[config.mk]
export PLATFORM = ihp-sg13g2
export DESIGN_NAME = alu_seq_p
export DESIGN_NICKNAME = d
export VERILOG_FILES = /design/src/rtl/alu_seq_p.sv
export SDC_FILE = /design/constraint.sdc
export NUM_CORES = 1
export LEC_CHECK = 0
export BUFFER_PORTS_ARGS = -buffer_cell sg13g2_buf_2
export CAP_MARGIN = 30
export CORE_MARGIN = 20
export CORE_UTILIZATION = 50
export CTS_CLUSTER_DIAMETER = 150
export DETAILED_ROUTE_END_ITERATION = 10
export GPL_TIMING_DRIVEN = 0
export PLACE_DENSITY_LB_ADDON = 0.2
export RECOVER_POWER = 25
export SLEW_MARGIN = 20
export SYNTH_ARGS = -nofsm -noshare
export SYNTH_HDL_FRONTEND = slang
export SYNTH_SLANG_ARGS = --single-unit
[constraint.sdc]
create_clock -name wire_clock -period 3.65 [get_ports wire_clock]
set_clock_uncertainty 0.1 [all_clocks]
set_input_delay 0.73 -clock wire_clock [delete_from_list [all_inputs] [get_ports wire_clock]]
set_output_delay 0.73 -clock wire_clock [all_outputs]
set_load 0.005 [all_outputs]
[src/rtl/alu_seq_p.sv]
`default_nettype none
// ==========================================================================
// alu_seq_p : handshake-driven multi-cycle ALU, registered result and flags.
// Optional multiplier / restoring divider guarded by ALU_MULDIV_EN.  Rev 1.0
// ==========================================================================
module alu_seq_p #(
    parameter int WIDTH = 16,
    parameter int SHW   = $clog2(WIDTH)
) (
    input  logic             wire_clock,
    input  logic             wire_reset,
    input  logic             start,
    input  logic [5:0]       opCode,
    input  logic [WIDTH-1:0] m3,
    input  logic [WIDTH-1:0] m4,
    input  logic [15:0]      FR_in,
    input  logic             useCarry,
    input  logic             dec,
    input  logic [2:0]       flagToShifthAndRot,
    output logic [WIDTH-1:0] m2,
    output logic [15:0]      FR_out,
    output logic             busy,
    output logic             done
);
    localparam logic [5:0] OP_ADD   = 6'b100000;
    localparam logic [5:0] OP_SUB   = 6'b100001;
    localparam logic [5:0] OP_MUL   = 6'b100010;
    localparam logic [5:0] OP_DIV   = 6'b100011;
    localparam logic [5:0] OP_INC   = 6'b100100;
    localparam logic [5:0] OP_MOD   = 6'b100101;
    localparam logic [5:0] OP_CMP   = 6'b010110;
    localparam logic [5:0] OP_AND   = 6'b010010;
    localparam logic [5:0] OP_OR    = 6'b010011;
    localparam logic [5:0] OP_XOR   = 6'b010100;
    localparam logic [5:0] OP_NOT   = 6'b010101;
    localparam logic [5:0] OP_SHIFT = 6'b010000;

    typedef enum logic [1:0] {
        S_IDLE = 2'd0,
        S_MUL  = 2'd1,
        S_DIV  = 2'd2,
        S_FIN  = 2'd3
    } state_t;

    state_t           state_q, state_d;
    logic [5:0]       op_q, op_d;
    logic [WIDTH-1:0] a_q, a_d, b_q, b_d;
    logic [15:0]      fr_q, fr_d;
    logic             usec_q, usec_d, dec_q, dec_d;
    logic [2:0]       mode_q, mode_d;
    logic [WIDTH-1:0] m2_q, m2_d;
    logic [15:0]      fro_q, fro_d;
    logic             done_q, done_d;

    logic [WIDTH-1:0] res_w;
    logic [15:0]      flags_w;
    logic [SHW-1:0]   shamt_w;
    logic [SHW:0]     rot_back_w;
    logic [WIDTH-1:0] fill_l_w, fill_r_w;
    logic [WIDTH:0]   add_w, sub_w;

`ifdef ALU_MULDIV_EN
    logic [2*WIDTH-1:0] prod_q, prod_d;
    logic [WIDTH-1:0]   rem_q, rem_d, quo_q, quo_d;
    logic [SHW-1:0]     cnt_q, cnt_d;
    logic [WIDTH:0]     div_sh_w, div_diff_w;
`endif

    // Result/flag datapath, evaluated from the captured operands in S_FIN
    always_comb begin
        shamt_w    = b_q[SHW-1:0];
        rot_back_w = (SHW+1)'(WIDTH) - {1'b0, shamt_w};
        fill_l_w   = ~({WIDTH{1'b1}} << shamt_w);
        fill_r_w   = ~({WIDTH{1'b1}} >> shamt_w);
        add_w      = {1'b0, a_q} + {1'b0, b_q} + {{WIDTH{1'b0}}, usec_q & fr_q[11]};
        sub_w      = {1'b0, a_q} - {1'b0, b_q} - {{WIDTH{1'b0}}, usec_q & fr_q[11]};
        res_w      = m2_q;
        flags_w    = fr_q;
        case (op_q)
            OP_ADD: begin
                res_w       = add_w[WIDTH-1:0];
                flags_w[11] = add_w[WIDTH];
                flags_w[12] = (add_w[WIDTH-1:0] == '0);
            end
            OP_SUB: begin
                res_w       = sub_w[WIDTH-1:0];
                flags_w[6]  = sub_w[WIDTH];
                flags_w[12] = (sub_w[WIDTH-1:0] == '0);
            end
            OP_INC: res_w = dec_q ? (a_q - 1'b1) : (a_q + 1'b1);
            OP_CMP: begin
                if (a_q == b_q)     flags_w[15:13] = 3'b100;
                else if (a_q < b_q) flags_w[15:13] = 3'b010;
                else                flags_w[15:13] = 3'b001;
            end
            OP_AND: begin res_w = a_q & b_q; flags_w[12] = ((a_q & b_q) == '0); end
            OP_OR:  begin res_w = a_q | b_q; flags_w[12] = ((a_q | b_q) == '0); end
            OP_XOR: begin res_w = a_q ^ b_q; flags_w[12] = ((a_q ^ b_q) == '0); end
            OP_NOT: begin res_w = ~a_q;      flags_w[12] = (~a_q == '0);        end
            OP_SHIFT: begin
                case (mode_q)
                    3'b000:        res_w = a_q << shamt_w;
                    3'b001:        res_w = (a_q << shamt_w) | fill_l_w;
                    3'b010:        res_w = a_q >> shamt_w;
                    3'b011:        res_w = (a_q >> shamt_w) | fill_r_w;
                    3'b100, 3'b101: res_w = (a_q << shamt_w) | (a_q >> rot_back_w);
                    default:       res_w = (a_q >> shamt_w) | (a_q << rot_back_w);
                endcase
            end
`ifdef ALU_MULDIV_EN
            OP_MUL: begin
                res_w       = prod_q[WIDTH-1:0];
                flags_w[10] = (prod_q[2*WIDTH-1:WIDTH] != '0);
                flags_w[12] = (prod_q[WIDTH-1:0] == '0);
            end
            OP_DIV, OP_MOD: begin
                if (b_q == '0) begin
                    res_w      = '0;
                    flags_w[9] = 1'b1;
                end else begin
                    res_w      = (op_q == OP_DIV) ? quo_q : rem_q;
                    flags_w[9] = 1'b0;
                end
                flags_w[12] = (res_w == '0);
            end
`endif
            default: ;
        endcase
    end

    always_comb begin
        state_d = state_q;
        op_d    = op_q;
        a_d     = a_q;
        b_d     = b_q;
        fr_d    = fr_q;
        usec_d  = usec_q;
        dec_d   = dec_q;
        mode_d  = mode_q;
        m2_d    = m2_q;
        fro_d   = fro_q;
        done_d  = 1'b0;
`ifdef ALU_MULDIV_EN
        prod_d     = prod_q;
        rem_d      = rem_q;
        quo_d      = quo_q;
        cnt_d      = cnt_q;
        div_sh_w   = {rem_q, quo_q[WIDTH-1]};
        div_diff_w = div_sh_w - {1'b0, b_q};
`endif
        case (state_q)
            S_IDLE: begin
                if (start) begin
                    op_d    = opCode;
                    a_d     = m3;
                    b_d     = m4;
                    fr_d    = FR_in;
                    usec_d  = useCarry;
                    dec_d   = dec;
                    mode_d  = flagToShifthAndRot;
                    state_d = S_FIN;
`ifdef ALU_MULDIV_EN
                    if (opCode == OP_MUL) begin
                        state_d = S_MUL;
                    end else if ((opCode == OP_DIV || opCode == OP_MOD) && (m4 != '0)) begin
                        state_d = S_DIV;
                        rem_d   = '0;
                        quo_d   = m3;
                        cnt_d   = '0;
                    end
`endif
                end
            end
`ifdef ALU_MULDIV_EN
            S_MUL: begin
                prod_d  = {{WIDTH{1'b0}}, a_q} * {{WIDTH{1'b0}}, b_q};
                state_d = S_FIN;
            end
            // One restoring step per cycle: dividend bits shift in MSB first
            S_DIV: begin
                if (!div_diff_w[WIDTH]) begin
                    rem_d = div_diff_w[WIDTH-1:0];
                    quo_d = {quo_q[WIDTH-2:0], 1'b1};
                end else begin
                    rem_d = div_sh_w[WIDTH-1:0];
                    quo_d = {quo_q[WIDTH-2:0], 1'b0};
                end
                cnt_d = cnt_q + 1'b1;
                if (cnt_q == SHW'(WIDTH-1)) state_d = S_FIN;
            end
`endif
            S_FIN: begin
                m2_d    = res_w;
                fro_d   = flags_w;
                done_d  = 1'b1;
                state_d = S_IDLE;
            end
            default: state_d = S_IDLE;
        endcase
    end

    always_ff @(posedge wire_clock) begin
        if (wire_reset) begin
            state_q <= S_IDLE;
            op_q    <= '0;
            a_q     <= '0;
            b_q     <= '0;
            fr_q    <= '0;
            usec_q  <= 1'b0;
            dec_q   <= 1'b0;
            mode_q  <= '0;
            m2_q    <= '0;
            fro_q   <= '0;
            done_q  <= 1'b0;
`ifdef ALU_MULDIV_EN
            prod_q  <= '0;
            rem_q   <= '0;
            quo_q   <= '0;
            cnt_q   <= '0;
`endif
        end else begin
            state_q <= state_d;
            op_q    <= op_d;
            a_q     <= a_d;
            b_q     <= b_d;
            fr_q    <= fr_d;
            usec_q  <= usec_d;
            dec_q   <= dec_d;
            mode_q  <= mode_d;
            m2_q    <= m2_d;
            fro_q   <= fro_d;
            done_q  <= done_d;
`ifdef ALU_MULDIV_EN
            prod_q  <= prod_d;
            rem_q   <= rem_d;
            quo_q   <= quo_d;
            cnt_q   <= cnt_d;
`endif
        end
    end

    assign m2     = m2_q;
    assign FR_out = fro_q;
    assign busy   = (state_q != S_IDLE);
    assign done   = done_q;

endmodule
`default_nettype wire

[ihp-sg13g2_excerpts/config.mk]
# Some lines of ihp-sg13g2/config.mk
# The design's config.mk overrides what is set with ?=.
export DONT_USE_CELLS += \
sg13g2_lgcp_1 \
sg13g2_sighold \
sg13g2_slgcp_1 \
sg13g2_dfrbp_2
export IO_PLACER_V ?= Metal2
export IO_PLACER_H ?= Metal3
export CORE_MARGIN ?= 17.5
export PLACE_DENSITY ?= 0.65
export MIN_ROUTING_LAYER    ?= Metal2
export MAX_ROUTING_LAYER    ?= Metal5
[ihp-sg13g2_excerpts/tech.lef]
# Some lines of ihp-sg13g2/lef/sg13g2_tech.lef
LAYER Metal2
  TYPE ROUTING ;
  DIRECTION VERTICAL ;
  PITCH 0.48 ;
  WIDTH 0.20 ;
END Metal2
LAYER Metal3
  TYPE ROUTING ;
  DIRECTION HORIZONTAL ;
  PITCH 0.42 ;
  WIDTH 0.20 ;
END Metal3
LAYER Metal4
  TYPE ROUTING ;
  DIRECTION VERTICAL ;
  PITCH 0.48 ;
  WIDTH 0.20 ;
END Metal4
LAYER Metal5
  TYPE ROUTING ;
  DIRECTION HORIZONTAL ;
  PITCH 0.42 ;
  WIDTH 0.20 ;
END Metal5
# Some lines of ihp-sg13g2/lef/sg13g2_stdcell.lef
SITE CoreSite
  CLASS CORE ;
  SIZE 0.48 BY 3.78 ;
END CoreSite
[ihp-sg13g2_excerpts/setRC.tcl]
# Some lines of ihp-sg13g2/setRC.tcl
# Resistance in kohm and capacitance in pF, per um of wire. Final timing uses extracted values instead.
set_layer_rc -layer Metal2 -resistance 2.53519E-03 -capacitance 1.69121E-04
set_layer_rc -layer Metal3 -resistance 1.54329E-03 -capacitance 1.82832E-04
set_layer_rc -layer Metal4 -resistance 6.31424E-04 -capacitance 1.66454E-04
set_layer_rc -layer Metal5 -resistance 6.84051E-04 -capacitance 8.57431E-05
set_wire_rc -signal -resistance 2.07259E-03 -capacitance 1.73072E-04
set_wire_rc -clock -resistance 2.48603E-03 -capacitance 1.44812E-04
[ihp-sg13g2_excerpts/cells.lib]
/* Excerpt of the cell library that the flow read, with its values unchanged. It holds, for a
   selection of cell families, the type with the most total area after synthesis (run 1). It also
   covers part of the worst setup path after synthesis (run 1). Delay tables are given for some arcs
   of that path. Where several tables fit an arc's edges, the slowest sets its delay; tables that
   set no delay on this path are left out. Other cells, attributes and tables are omitted. */
/* ihp-sg13g2/lib/sg13g2_stdcell_typ_1p20V_25C.lib */
library (sg13g2_stdcell_typ_1p20V_25C) {
  delay_model : table_lookup;
  capacitive_load_unit (1,pf);
  leakage_power_unit : "1pW";
  time_unit : "1ns";
  voltage_unit : "1V";
  input_threshold_pct_fall : 50;
  input_threshold_pct_rise : 50;
  nom_temperature : 25;
  nom_voltage : 1.2;
  output_threshold_pct_fall : 50;
  output_threshold_pct_rise : 50;
  slew_lower_threshold_pct_fall : 20;
  slew_lower_threshold_pct_rise : 20;
  slew_upper_threshold_pct_fall : 80;
  slew_upper_threshold_pct_rise : 80;
  operating_conditions (sg13g2_stdcell_typ_1p20V_25C) {
    process : 1;
    temperature : 25;
    voltage : 1.2;
  }
  lu_table_template (TIMING_DELAY_7x7ds1) {
    variable_1 : input_net_transition;
    variable_2 : total_output_net_capacitance;
  }
  cell (sg13g2_a21oi_1) {
    area : 9.072;
    cell_leakage_power : 114.477;
    pin (Y) {
      direction : "output";
      function : "!((A1*A2)+B1)";
    }
    pin (A1) {
      direction : "input";
      capacitance : 0.00301392;
    }
    pin (A2) {
      direction : "input";
      capacitance : 0.00304949;
    }
    pin (B1) {
      direction : "input";
      capacitance : 0.00287829;
    }
  }
  cell (sg13g2_a221oi_1) {
    area : 14.5152;
    pin (Y) {
      direction : "output";
      function : "!((A1*A2)+(B1*B2)+C1)";
      timing () {
        related_pin : "C1";
        timing_sense : negative_unate;
        timing_type : combinational;
        when : "(!A1 * !A2 * B1 * !B2)";
        cell_fall (TIMING_DELAY_7x7ds1) {
          index_1 ("0.0186, 0.0966, 0.174, 0.3294, 0.6408, 1.263, 2.5074");
          index_2 ("0.001, 0.0234, 0.039, 0.0648, 0.108, 0.18, 0.3");
          values ( \
            "0.0251661, 0.0766591, 0.111326, 0.168722, 0.264718, 0.424709, 0.691215", \
            "0.0502462, 0.123242, 0.160686, 0.219104, 0.315089, 0.474931, 0.74202", \
            "0.0637931, 0.158347, 0.202122, 0.265656, 0.364101, 0.52419, 0.790467", \
            "0.0815354, 0.211204, 0.267073, 0.344023, 0.454387, 0.620766, 0.887927", \
            "0.104704, 0.288325, 0.364567, 0.465874, 0.603414, 0.796157, 1.0811", \
            "0.132301, 0.394867, 0.504128, 0.643297, 0.830224, 1.07615, 1.41609", \
            "0.161733, 0.529665, 0.689672, 0.893531, 1.15271, 1.49212, 1.93593" \
          );
        }
      }
    }
    pin (A1) {
      direction : "input";
      capacitance : 0.00296655;
    }
    pin (A2) {
      direction : "input";
      capacitance : 0.00300247;
    }
    pin (B1) {
      direction : "input";
      capacitance : 0.00292453;
    }
    pin (B2) {
      direction : "input";
      capacitance : 0.00302059;
    }
    pin (C1) {
      direction : "input";
      capacitance : 0.0028559;
    }
  }
  cell (sg13g2_buf_1) {
    area : 7.2576;
    cell_leakage_power : 110.317;
    pin (X) {
      direction : "output";
      function : "A";
    }
    pin (A) {
      direction : "input";
      capacitance : 0.00226339;
    }
  }
  cell (sg13g2_buf_2) {
    area : 9.072;
    pin (X) {
      direction : "output";
      function : "A";
      timing () {
        related_pin : "A";
        timing_sense : positive_unate;
        timing_type : combinational;
        cell_fall (TIMING_DELAY_7x7ds1) {
          index_1 ("0.0186, 0.0966, 0.174, 0.3294, 0.6408, 1.263, 2.5074");
          index_2 ("0.001, 0.0468, 0.078, 0.1296, 0.216, 0.36, 0.6");
          values ( \
            "0.0610477, 0.122568, 0.157706, 0.215185, 0.311077, 0.470558, 0.736255", \
            "0.0973287, 0.160149, 0.195372, 0.252816, 0.348678, 0.508213, 0.773823", \
            "0.121182, 0.185907, 0.221283, 0.278717, 0.374545, 0.533945, 0.799671", \
            "0.154834, 0.224317, 0.259635, 0.317004, 0.4127, 0.572011, 0.837483", \
            "0.200369, 0.278554, 0.314848, 0.371552, 0.466412, 0.625818, 0.890958", \
            "0.25536, 0.348347, 0.386094, 0.442896, 0.537948, 0.696205, 0.961124", \
            "0.323575, 0.436744, 0.478766, 0.539276, 0.635419, 0.794093, 1.05872" \
          );
        }
      }
    }
    pin (A) {
      direction : "input";
      capacitance : 0.00261926;
    }
  }
  cell (sg13g2_dfrbpq_1) {
    area : 48.9888;
    cell_leakage_power : 510.516;
    pin (Q) {
      direction : "output";
      function : "IQ";
    }
    pin (CLK) {
      direction : "input";
      capacitance : 0.00276968;
    }
    pin (D) {
      direction : "input";
      capacitance : 0.00141962;
    }
    pin (RESET_B) {
      direction : "input";
      capacitance : 0.00508666;
    }
    ff (IQ,IQN) {
      clear : "RESET_B'";
      clocked_on : "CLK";
      next_state : "D";
    }
  }
  cell (sg13g2_nand2_1) {
    area : 7.2576;
    cell_leakage_power : 81.2456;
    pin (Y) {
      direction : "output";
      function : "!(A*B)";
    }
    pin (A) {
      direction : "input";
      capacitance : 0.00288593;
    }
    pin (B) {
      direction : "input";
      capacitance : 0.00297812;
    }
  }
  cell (sg13g2_nor4_2) {
    area : 21.7728;
    pin (Y) {
      direction : "output";
      function : "!(A+B+C+D)";
      timing () {
        related_pin : "B";
        timing_sense : negative_unate;
        timing_type : combinational;
        cell_fall (TIMING_DELAY_7x7ds1) {
          index_1 ("0.0186, 0.0966, 0.174, 0.3294, 0.6408, 1.263, 2.5074");
          index_2 ("0.001, 0.0468, 0.078, 0.1296, 0.216, 0.36, 0.6");
          values ( \
            "0.028477, 0.0832335, 0.11843, 0.176094, 0.272404, 0.431911, 0.697676", \
            "0.0602531, 0.130685, 0.167733, 0.226123, 0.322255, 0.481884, 0.747761", \
            "0.0791979, 0.167678, 0.210402, 0.273212, 0.371287, 0.531, 0.796715", \
            "0.105038, 0.224296, 0.277721, 0.353079, 0.462054, 0.627337, 0.894079", \
            "0.139301, 0.306882, 0.380003, 0.477887, 0.613132, 0.804053, 1.08736", \
            "0.180676, 0.422339, 0.525654, 0.660661, 0.842852, 1.08615, 1.4235", \
            "0.22512, 0.567489, 0.719899, 0.916902, 1.16986, 1.50646, 1.94619" \
          );
        }
      }
    }
    pin (A) {
      direction : "input";
      capacitance : 0.00575888;
    }
    pin (B) {
      direction : "input";
      capacitance : 0.00571716;
    }
    pin (C) {
      direction : "input";
      capacitance : 0.00567206;
    }
    pin (D) {
      direction : "input";
      capacitance : 0.00553397;
    }
  }
  cell (sg13g2_o21ai_1) {
    area : 9.072;
    cell_leakage_power : 126.64;
    pin (Y) {
      direction : "output";
      function : "!((A1+A2)*B1)";
    }
    pin (A1) {
      direction : "input";
      capacitance : 0.00337155;
    }
    pin (A2) {
      direction : "input";
      capacitance : 0.0033406;
    }
    pin (B1) {
      direction : "input";
      capacitance : 0.00320963;
    }
  }
}
The excerpt's cells in the synthesized netlist (run 1)
instances and area
  library cell      number  area of all instances (um^2)
  dfrbpq_1          93      4556.0
  nand2_1           287     2082.9
  a21oi_1           201     1823.5
  o21ai_1           184     1669.2
  buf_1             177     1284.6
  a221oi_1          36      522.5
  buf_2             28      254.0
  nor4_2            3       65.3
  other types (25)  618     6996.5
  all cells         1627    19254.6

Slew, load and delay along the worst setup path after synthesis (run 1)
No wires, ideal clock.

launch
  kind = reg-to-reg
  clock arrival at the launching flip-flop = 0.0000 ns

arcs
  library cell  pins      edge in and out  input transition (ns)  output load (pF)  cell delay (ns)  output arrival (ns)
  dfrbpq_1      CLK -> Q  rise -> rise     0.0000                 0.0087            0.1698           0.1698
  buf_8         A -> X    rise -> rise     0.0467                 0.0239            0.0785           0.2483
  and2_1        B -> X    rise -> rise     0.0267                 0.0039            0.0829           0.3312
  buf_4         A -> X    rise -> rise     0.0303                 0.0147            0.0883           0.4195
  a221oi_1      C1 -> Y   rise -> fall     0.0326                 0.0026            0.0336           0.4531
  buf_2         A -> X    fall -> fall     0.0723                 0.0180            0.1092           0.5623
  nor4_2        A -> Y    fall -> rise     0.0417                 0.0057            0.1470           0.7092
  nor4_2        B -> Y    rise -> fall     0.1143                 0.0124            0.0832           0.7924
  o21ai_1       A1 -> Y   fall -> rise     0.0543                 0.0095            0.1400           0.9324
  o21ai_1       A1 -> Y   rise -> fall     0.1307                 0.0057            0.1035           1.0359
  a21o_2        A2 -> X   fall -> fall     0.0646                 0.0110            0.1616           1.1975
  a221oi_1      A2 -> Y   fall -> rise     0.0428                 0.0039            0.1536           1.3510
  buf_4         A -> X    rise -> rise     0.1190                 0.0291            0.1446           1.4956
  mux2_1        S -> X    rise -> fall     0.0495                 0.0030            0.1576           1.6532
  a221oi_1      B2 -> Y   fall -> rise     0.0366                 0.0057            0.1559           1.8092
  or4_1         A -> X    rise -> rise     0.1408                 0.0035            0.1355           1.9447
  o21ai_1       A2 -> Y   rise -> fall     0.0316                 0.0014            0.0450           1.9897

end of the path
  arrival = 1.9897 ns
  data required time = 3.4283 ns
  slack = 1.4386 ns

==> results of run 1 <==
[per-layer routing]
layer   vias up  wire (microns)
Metal5        -             976
Metal4      107            9930
Metal3     1186           28600
Metal2     6158           25700
Metal1     6257               -
[critical path: cells and delay by family (launching register included)]
| kind | cells | cell delay, ns |
|---|---|---|
| compound gates | 5 | 0.73 |
| buf+inv | 13 | 2.21 |
| flops | 1 | 0.18 |
| simple gates | 2 | 0.18 |
[sequential cells by signal, indices dropped and copies added, names as in the netlist]
signal   count
FR_out      16
mode_q       3
b_q         16
fr_q        16
op_q         6
dec_q        1
m2          16
done         1
state_q      1
usec_q       1
a_q         16
[layout make-up]
class | count | share of cell area (%)
multi-input combinational | 1286 | 57.0
sequential | 93 | 20.3
timing repair buffer | 224 | 7.85
buffer | 215 | 7.66
clock buffer | 17 | 3.34
tie | 93 | 3.01
inverter | 32 | 0.776
clock inverter | 3 | 0.0727
[cells by family (layout without fill, tap and decap cells)]
| group | after synthesis | in the layout | synth area share (%) |
|---|---|---|---|
| simple gates | 665 | 665 | 28.5 |
| compound gates | 486 | 486 | 24.7 |
| flops | 93 | 93 | 23.7 |
| buf+inv | 247 | 491 | 9.84 |
| mux | 65 | 65 | 7.99 |
| xor+xnor | 70 | 70 | 5.28 |
| other cells | 1 | 93 | 0.0377 |
[report_power, final]
group          internal (mW)  switching [mW]
combinational          0.343           0.599
clock                  0.660           0.353
sequential              1.44          0.0135
total                   2.44           0.966
[what timing repair did]
action                                  CTS  global route
resized for setup                         1             3
endpoints found under the setup margin    1             4
cloned                                    0             0
hold buffers                              0             0
setup buffers                             0             0
[worst paths after layout]
path,slack (ns),depth (start not counted),end
worst max register to register,0.12,20,m2[6]
worst min-delay path,0.19,2,FR_out[8]
worst min register to register,0.19,2,FR_out[8]
worst max-delay path,0.12,20,m2[6]
[cell usage in the layout, fill, tap and decap left out, types with 7 or more instances in the layout]
| cell type | n |
|---|---|
| a21o_1 | 20 |
| a21oi_1 | 201 |
| a221oi_1 | 36 |
| a22oi_1 | 44 |
| and2_1 | 29 |
| and3_1 | 9 |
| buf_1 | 326 |
| buf_16 | 16 |
| buf_2 | 103 |
| dfrbpq_1 | 93 |
| inv_1 | 35 |
| mux2_1 | 47 |
| mux4_1 | 18 |
| nand2_1 | 287 |
| nand2b_1 | 28 |
| nand3_1 | 40 |
| nand4_1 | 17 |
| nor2_1 | 130 |
| nor2b_1 | 42 |
| nor3_1 | 36 |
| nor4_1 | 13 |
| o21ai_1 | 184 |
| or2_1 | 14 |
| or4_1 | 7 |
| tiehi | 93 |
| xnor2_1 | 53 |
| xor2_1 | 17 |
[stage by stage]
| stage | cell area (sq um) | setup slack [ns] | power (mW) | hold slack [ns] | TNS, ns |
|---|---|---|---|---|---|
| 2_1_floorplan | 19900 | 1.44 | 2.06 | 0.173 | 0 |
| 3_3_place_gp | 20800 | 0.990 | 2.31 | 0.184 | 0 |
| 3_5_place_dp | 21700 | -0.0279 | 2.37 | 0.186 | -0.0280 |
| 4_1_cts | 22500 | 0.0962 | 3.39 | 0.193 | 0 |
| 5_1_grt | 22500 | 0.0282 | 3.52 | 0.211 | 0 |
| 6_report | 22500 | 0.119 | 3.41 | 0.191 | 0 |
==> reports/qor.csv, run 1 <==
metric;value;unit
status;finished, violations left;
failing checks;max-fanout violations;
Core Area;37800;sq um
Critical Path Max Stage Delay;0.25;ns
num rows;51;
layer with the highest usage;Metal2;
Final ANT Viol Nets;0;
Post-route DRC;0;
RSZ-0062 raised after global routing;no;
RD Place Congestion;0.629;
synth cell count leaders;nand2_1, a21oi_1, o21ai_1;
number of port buffers;94;
initial antenna violation count;0;
Main synth FF type;dfrbpq_1;
Slew HR;73.9;%
Worst Setup Start Kind;register;
r2r startpoint;b_q[1];
Data arrival, critical path;3.61;ns
Crit Path Max Fanout;8;
Die H;236;microns
vias in the first global route;12884;
DR vias/cell;6.98;
layout cell share with drive strength beyond 1;6.83;%
Peak Freq;283;MHz
Final #Nets;2024;
Sink Count;93;
Placed Cells incl. Taps;1943;
syn avg cell area;11.8;sq um
Yosys top cell by area;dfrbpq_1;
sequential area share after synthesis;23.7;%
I/O pin total;96;
Crit. Startpoint;b_q[1];
most frequent CP cell;buf_2;
final std cells w/o fill;1963;
H-tree depth;4;
first-pass GRT wire length;95600;microns
Reg area;4560;sq um
fin util;59.5;%
Overflow after GRT;0;
Synth Instances;1627;
WL final;65200;microns
Min-Delay Path Class;reg -> reg;
cells along the critical path;buf_1 -> buf_2 -> buf_1 -> buf_2 -> buf_2 -> buf_2 -> buf_1 -> buf_2 -> buf_1 -> buf_2 -> buf_2 -> buf_2 -> buf_2 -> a21oi_1 -> a221oi_1 -> a21oi_1 -> o21ai_1 -> nand2_1 -> a221oi_1 -> nor2_1;
Slew Limit Fails;0;
max-fanout violation count;1;
Critical Path Sink Type;register;
PwrDens;152;nW/um^2
minimum clock period;3.53;ns
Synth area leaders;dfrbpq_1, nand2_1, a21oi_1;
max-cap violations;0;
crit path max-delay cell type;a221oi_1;
CP required;3.73;ns
Root Buffer;buf_8;
Initial Utilization;51.0;%
Syn. warnings;1;
Routed WL per cell;33.2;microns
# setup viols final;0;
Tap Count;0;
CTS clock-pin slew for the worst setup and hold paths;0.03;ns
count leader, synth;nand2_1;
Die X;236;microns
die area;55800;sq um
1st-iter DRT viols;1376;
Worst-Skew Late Latency;0.31;ns
Synth cell types;33;
Least-Margin Pin Slew;0.654;ns
DP HPWL;54200;microns
maximum root-to-sink buffer count;2;
GR Layer Usage Metal4;3.22;%
Inserted Diodes;0;
WS Path Type;reg -> reg;
VDD IR-drop max;4.49;mV
pin count of the biggest net entering global routing;17;
static leakage;1030;nW
Cell Area, Synth;19300;sq um
final hold vios;0;
post-synth top area share;23.7;%
grt Metal2 use;34.5;%
# fillers;2247;
Multi-input gate area;12800;sq um
Metal3 usage;24.7;%
Total Routing Usage GR;15.3;%
router iterations before antenna repair;6;
Num CTS Buffers;17;
Yosys reg bits;93;
CTS tree;built;
vias;13708;
area delta synth->final;16.6;%
Hold Path Origin;fr_q[8];
final worst-path cycle share;96.7;%
Power figures use the tool's default switching activity.
==> run 2: changes to the inputs <==
- CELL_PAD_IN_SITES_DETAIL_PLACEMENT: not set -> 0
- CELL_PAD_IN_SITES_GLOBAL_PLACEMENT: not set -> 1
==> run 2 against run 1 <==
- the flow still finishes with violations (max-fanout violations)
- sequential power about the same
- count of clock-buffer cells in the layout unchanged
- sequential share of layout area about the same
- maximum frequency increased by 2.6%
- utilization about the same
- non-clock buffer count unchanged
- register-to-register slack improved by 0.09 ns
- global-route usage increased by 0.27 points
- critical path type unchanged
==> reports/qor.csv, run 2 (same netlist as run 1, synthesis figures left out) <==
metric;value;unit
status;finished, violations left;
failing checks;max-fanout violations;
Slew Limit Fails;0;
Worst-Skew Late Latency;0.30;ns
Slew HR;76.5;%
Metal4 Wirelength;8990;microns
flop2flop setup slack;0.21;ns
maximum root-to-sink buffer count;2;
Routed WL per cell;34.0;microns
DR vias/cell;6.96;
Crit Path Max Fanout;8;
Min-Delay Path Class;reg -> reg;
switching part of the total power;28.6;%
CP required;3.73;ns
number of port buffers;94;
Overflow after GRT;0;
Inserted Diodes;0;
num rows;51;
DP Area;21700;sq um
cells along the critical path;buf_4 -> buf_8 -> buf_1 -> buf_2 -> buf_1 -> buf_2 -> buf_1 -> buf_2 -> buf_1 -> buf_2 -> buf_1 -> buf_2 -> buf_2 -> mux4_1 -> mux4_1 -> o21ai_1 -> o21ai_1 -> a221oi_1 -> nor2_1;
layout cell share with drive strength beyond 1;6.98;%
Die H;236;microns
CTS clock-pin slew for the worst setup and hold paths;0.03;ns
Comb power frac;27.9;%
static leakage;1030;nW
most frequent cells in the layout;buf_1, nand2_1, a21oi_1, o21ai_1, nor2_1;
fin area;22500;sq um
Worst Path Buf+Inv;13;
crit path max-delay cell type;mux4_1;
Data arrival, critical path;3.52;ns
first-pass GRT wire length;96400;microns
final worst-path cycle share;94.3;%
Largest delay share family, worst path;buffers and inverters;
max-cap violations;0;
pin count of the biggest net entering global routing;17;
PwrDens;152;nW/um^2
Initial Utilization;51.0;%
router iterations before antenna repair;5;
Total Routing Usage GR;15.6;%
Setup Buffers After CTS;0;
WS Path Type;reg -> reg;
Root Buffer;buf_8;
fin util;59.5;%
most frequent CP cell;buf_2;
Tap Count;0;
Routed Metal2 length;26700;microns
RSZ-0062 raised after global routing;no;
routed wl Metal3;30100;microns
final hold vios;0;
Sink Count;93;
vias;13661;
vias in the first global route;12783;
post-layout power;3.42;mW
CTS Hold Buffers Added;0;
Post-route DRC;0;
DP HPWL;55000;microns
Least-Margin Pin Slew;0.588;ns
Core Area;37800;sq um
Critical Path Max Stage Delay;0.27;ns
Critical Path Sink Type;register;
Clk pwr share;29.6;%
VDD IR-drop max;6.60;mV
1st-iter DRT viols;1589;
WL final;66700;microns
area delta synth->final;16.6;%
H-tree depth;4;
die area;55800;sq um
Num CTS Buffers;17;
Die X;236;microns
initial antenna violation count;0;
CTS tree;built;
most common cell after layout, fill and taps aside;buf_1;
# setup viols final;0;
Peak Freq;290;MHz
Sw Pwr;0.979;mW
I/O pin total;96;
RD Place Congestion;0.605;
max-fanout violation count;1;
minimum clock period;3.44;ns
sequential power share;42.5;%
Final ANT Viol Nets;0;
Final #Nets;2024;
Int Pwr;2.44;mW
Worst Setup Start Kind;register;
==> run 2: cell types whose count changed in the layout (fill, tap and decap cells not counted) <==
| cell | delta |
|---|---|
| buf_1 | -2 |
| nor3_2 | +1 |
| buf_2 | +2 |
| nor3_1 | -1 |
==> run 2: path summary, 6_finish.rpt <==
path,from,end,cells past startpoint
setup reg to reg,b_q[0],m2[11],19
hold / removal,fr_q[0],FR_out[0],2
setup / recovery,b_q[0],m2[11],19
hold reg to reg,fr_q[0],FR_out[0],2
==> run 2: final cells by class <==
class                           count  area, sq um
Clock inverter                      3         16.3
Fill cell                        2248        15300
Timing Repair Buffer              224         1770
Sequential cell                    93         4560
Multi-Input combinational cell   1286        12800
Buffer                            215         1720
Inverter                           32          174
Clock buffer                       17          749
Tie cell                           93          675
==> run 2: routing by layer <==
metal	track usage, %	share of wire (%)
Metal2	35.1	40
Metal3	25.9	45
Metal4	2.38	13
Metal5	0.100	1.4
==> run 2: per-stage QoR <==
stage               setup TNS (ns)  setup slack (ns)  cells  hold slack [ns]
finish                           0             0.207   1963            0.188
CTS                              0            0.0650   1963            0.183
global placement                 0             0.937   1813            0.180
global route                     0            0.0533   1963            0.205
detailed placement         -0.0356           -0.0356   1943            0.180
floorplan                        0              1.44   1719            0.173
==> run 2: repair_timing <==
action | CTS | global route
pin swaps | 0 | 0
gates resized for setup | 1 | 5
setup endpoints to repair | 1 | 4
hold endpoints to repair | 0 | 0
==> run 2: tightest hold or removal path, delay by kind of cell (launching register included) <==
family	cells	cell delay, ns
AO/OA/AOI/OAI	1	0.05
flip-flops	1	0.17
AND/OR/NAND/NOR	1	0.03
==> run 2: power groups by stage <==
| stage | clock network [mW] | registers (mW) | logic [mW] |
|---|---|---|---|
| global route | 1.07 | 1.46 | 1.01 |
| CTS | 1.03 | 1.45 | 0.916 |
| finish | 1.01 | 1.45 | 0.953 |
| detailed placement | 0 | 1.47 | 0.911 |
| global placement | 0 | 1.46 | 0.857 |
| floorplan | 0 | 1.46 | 0.598 |
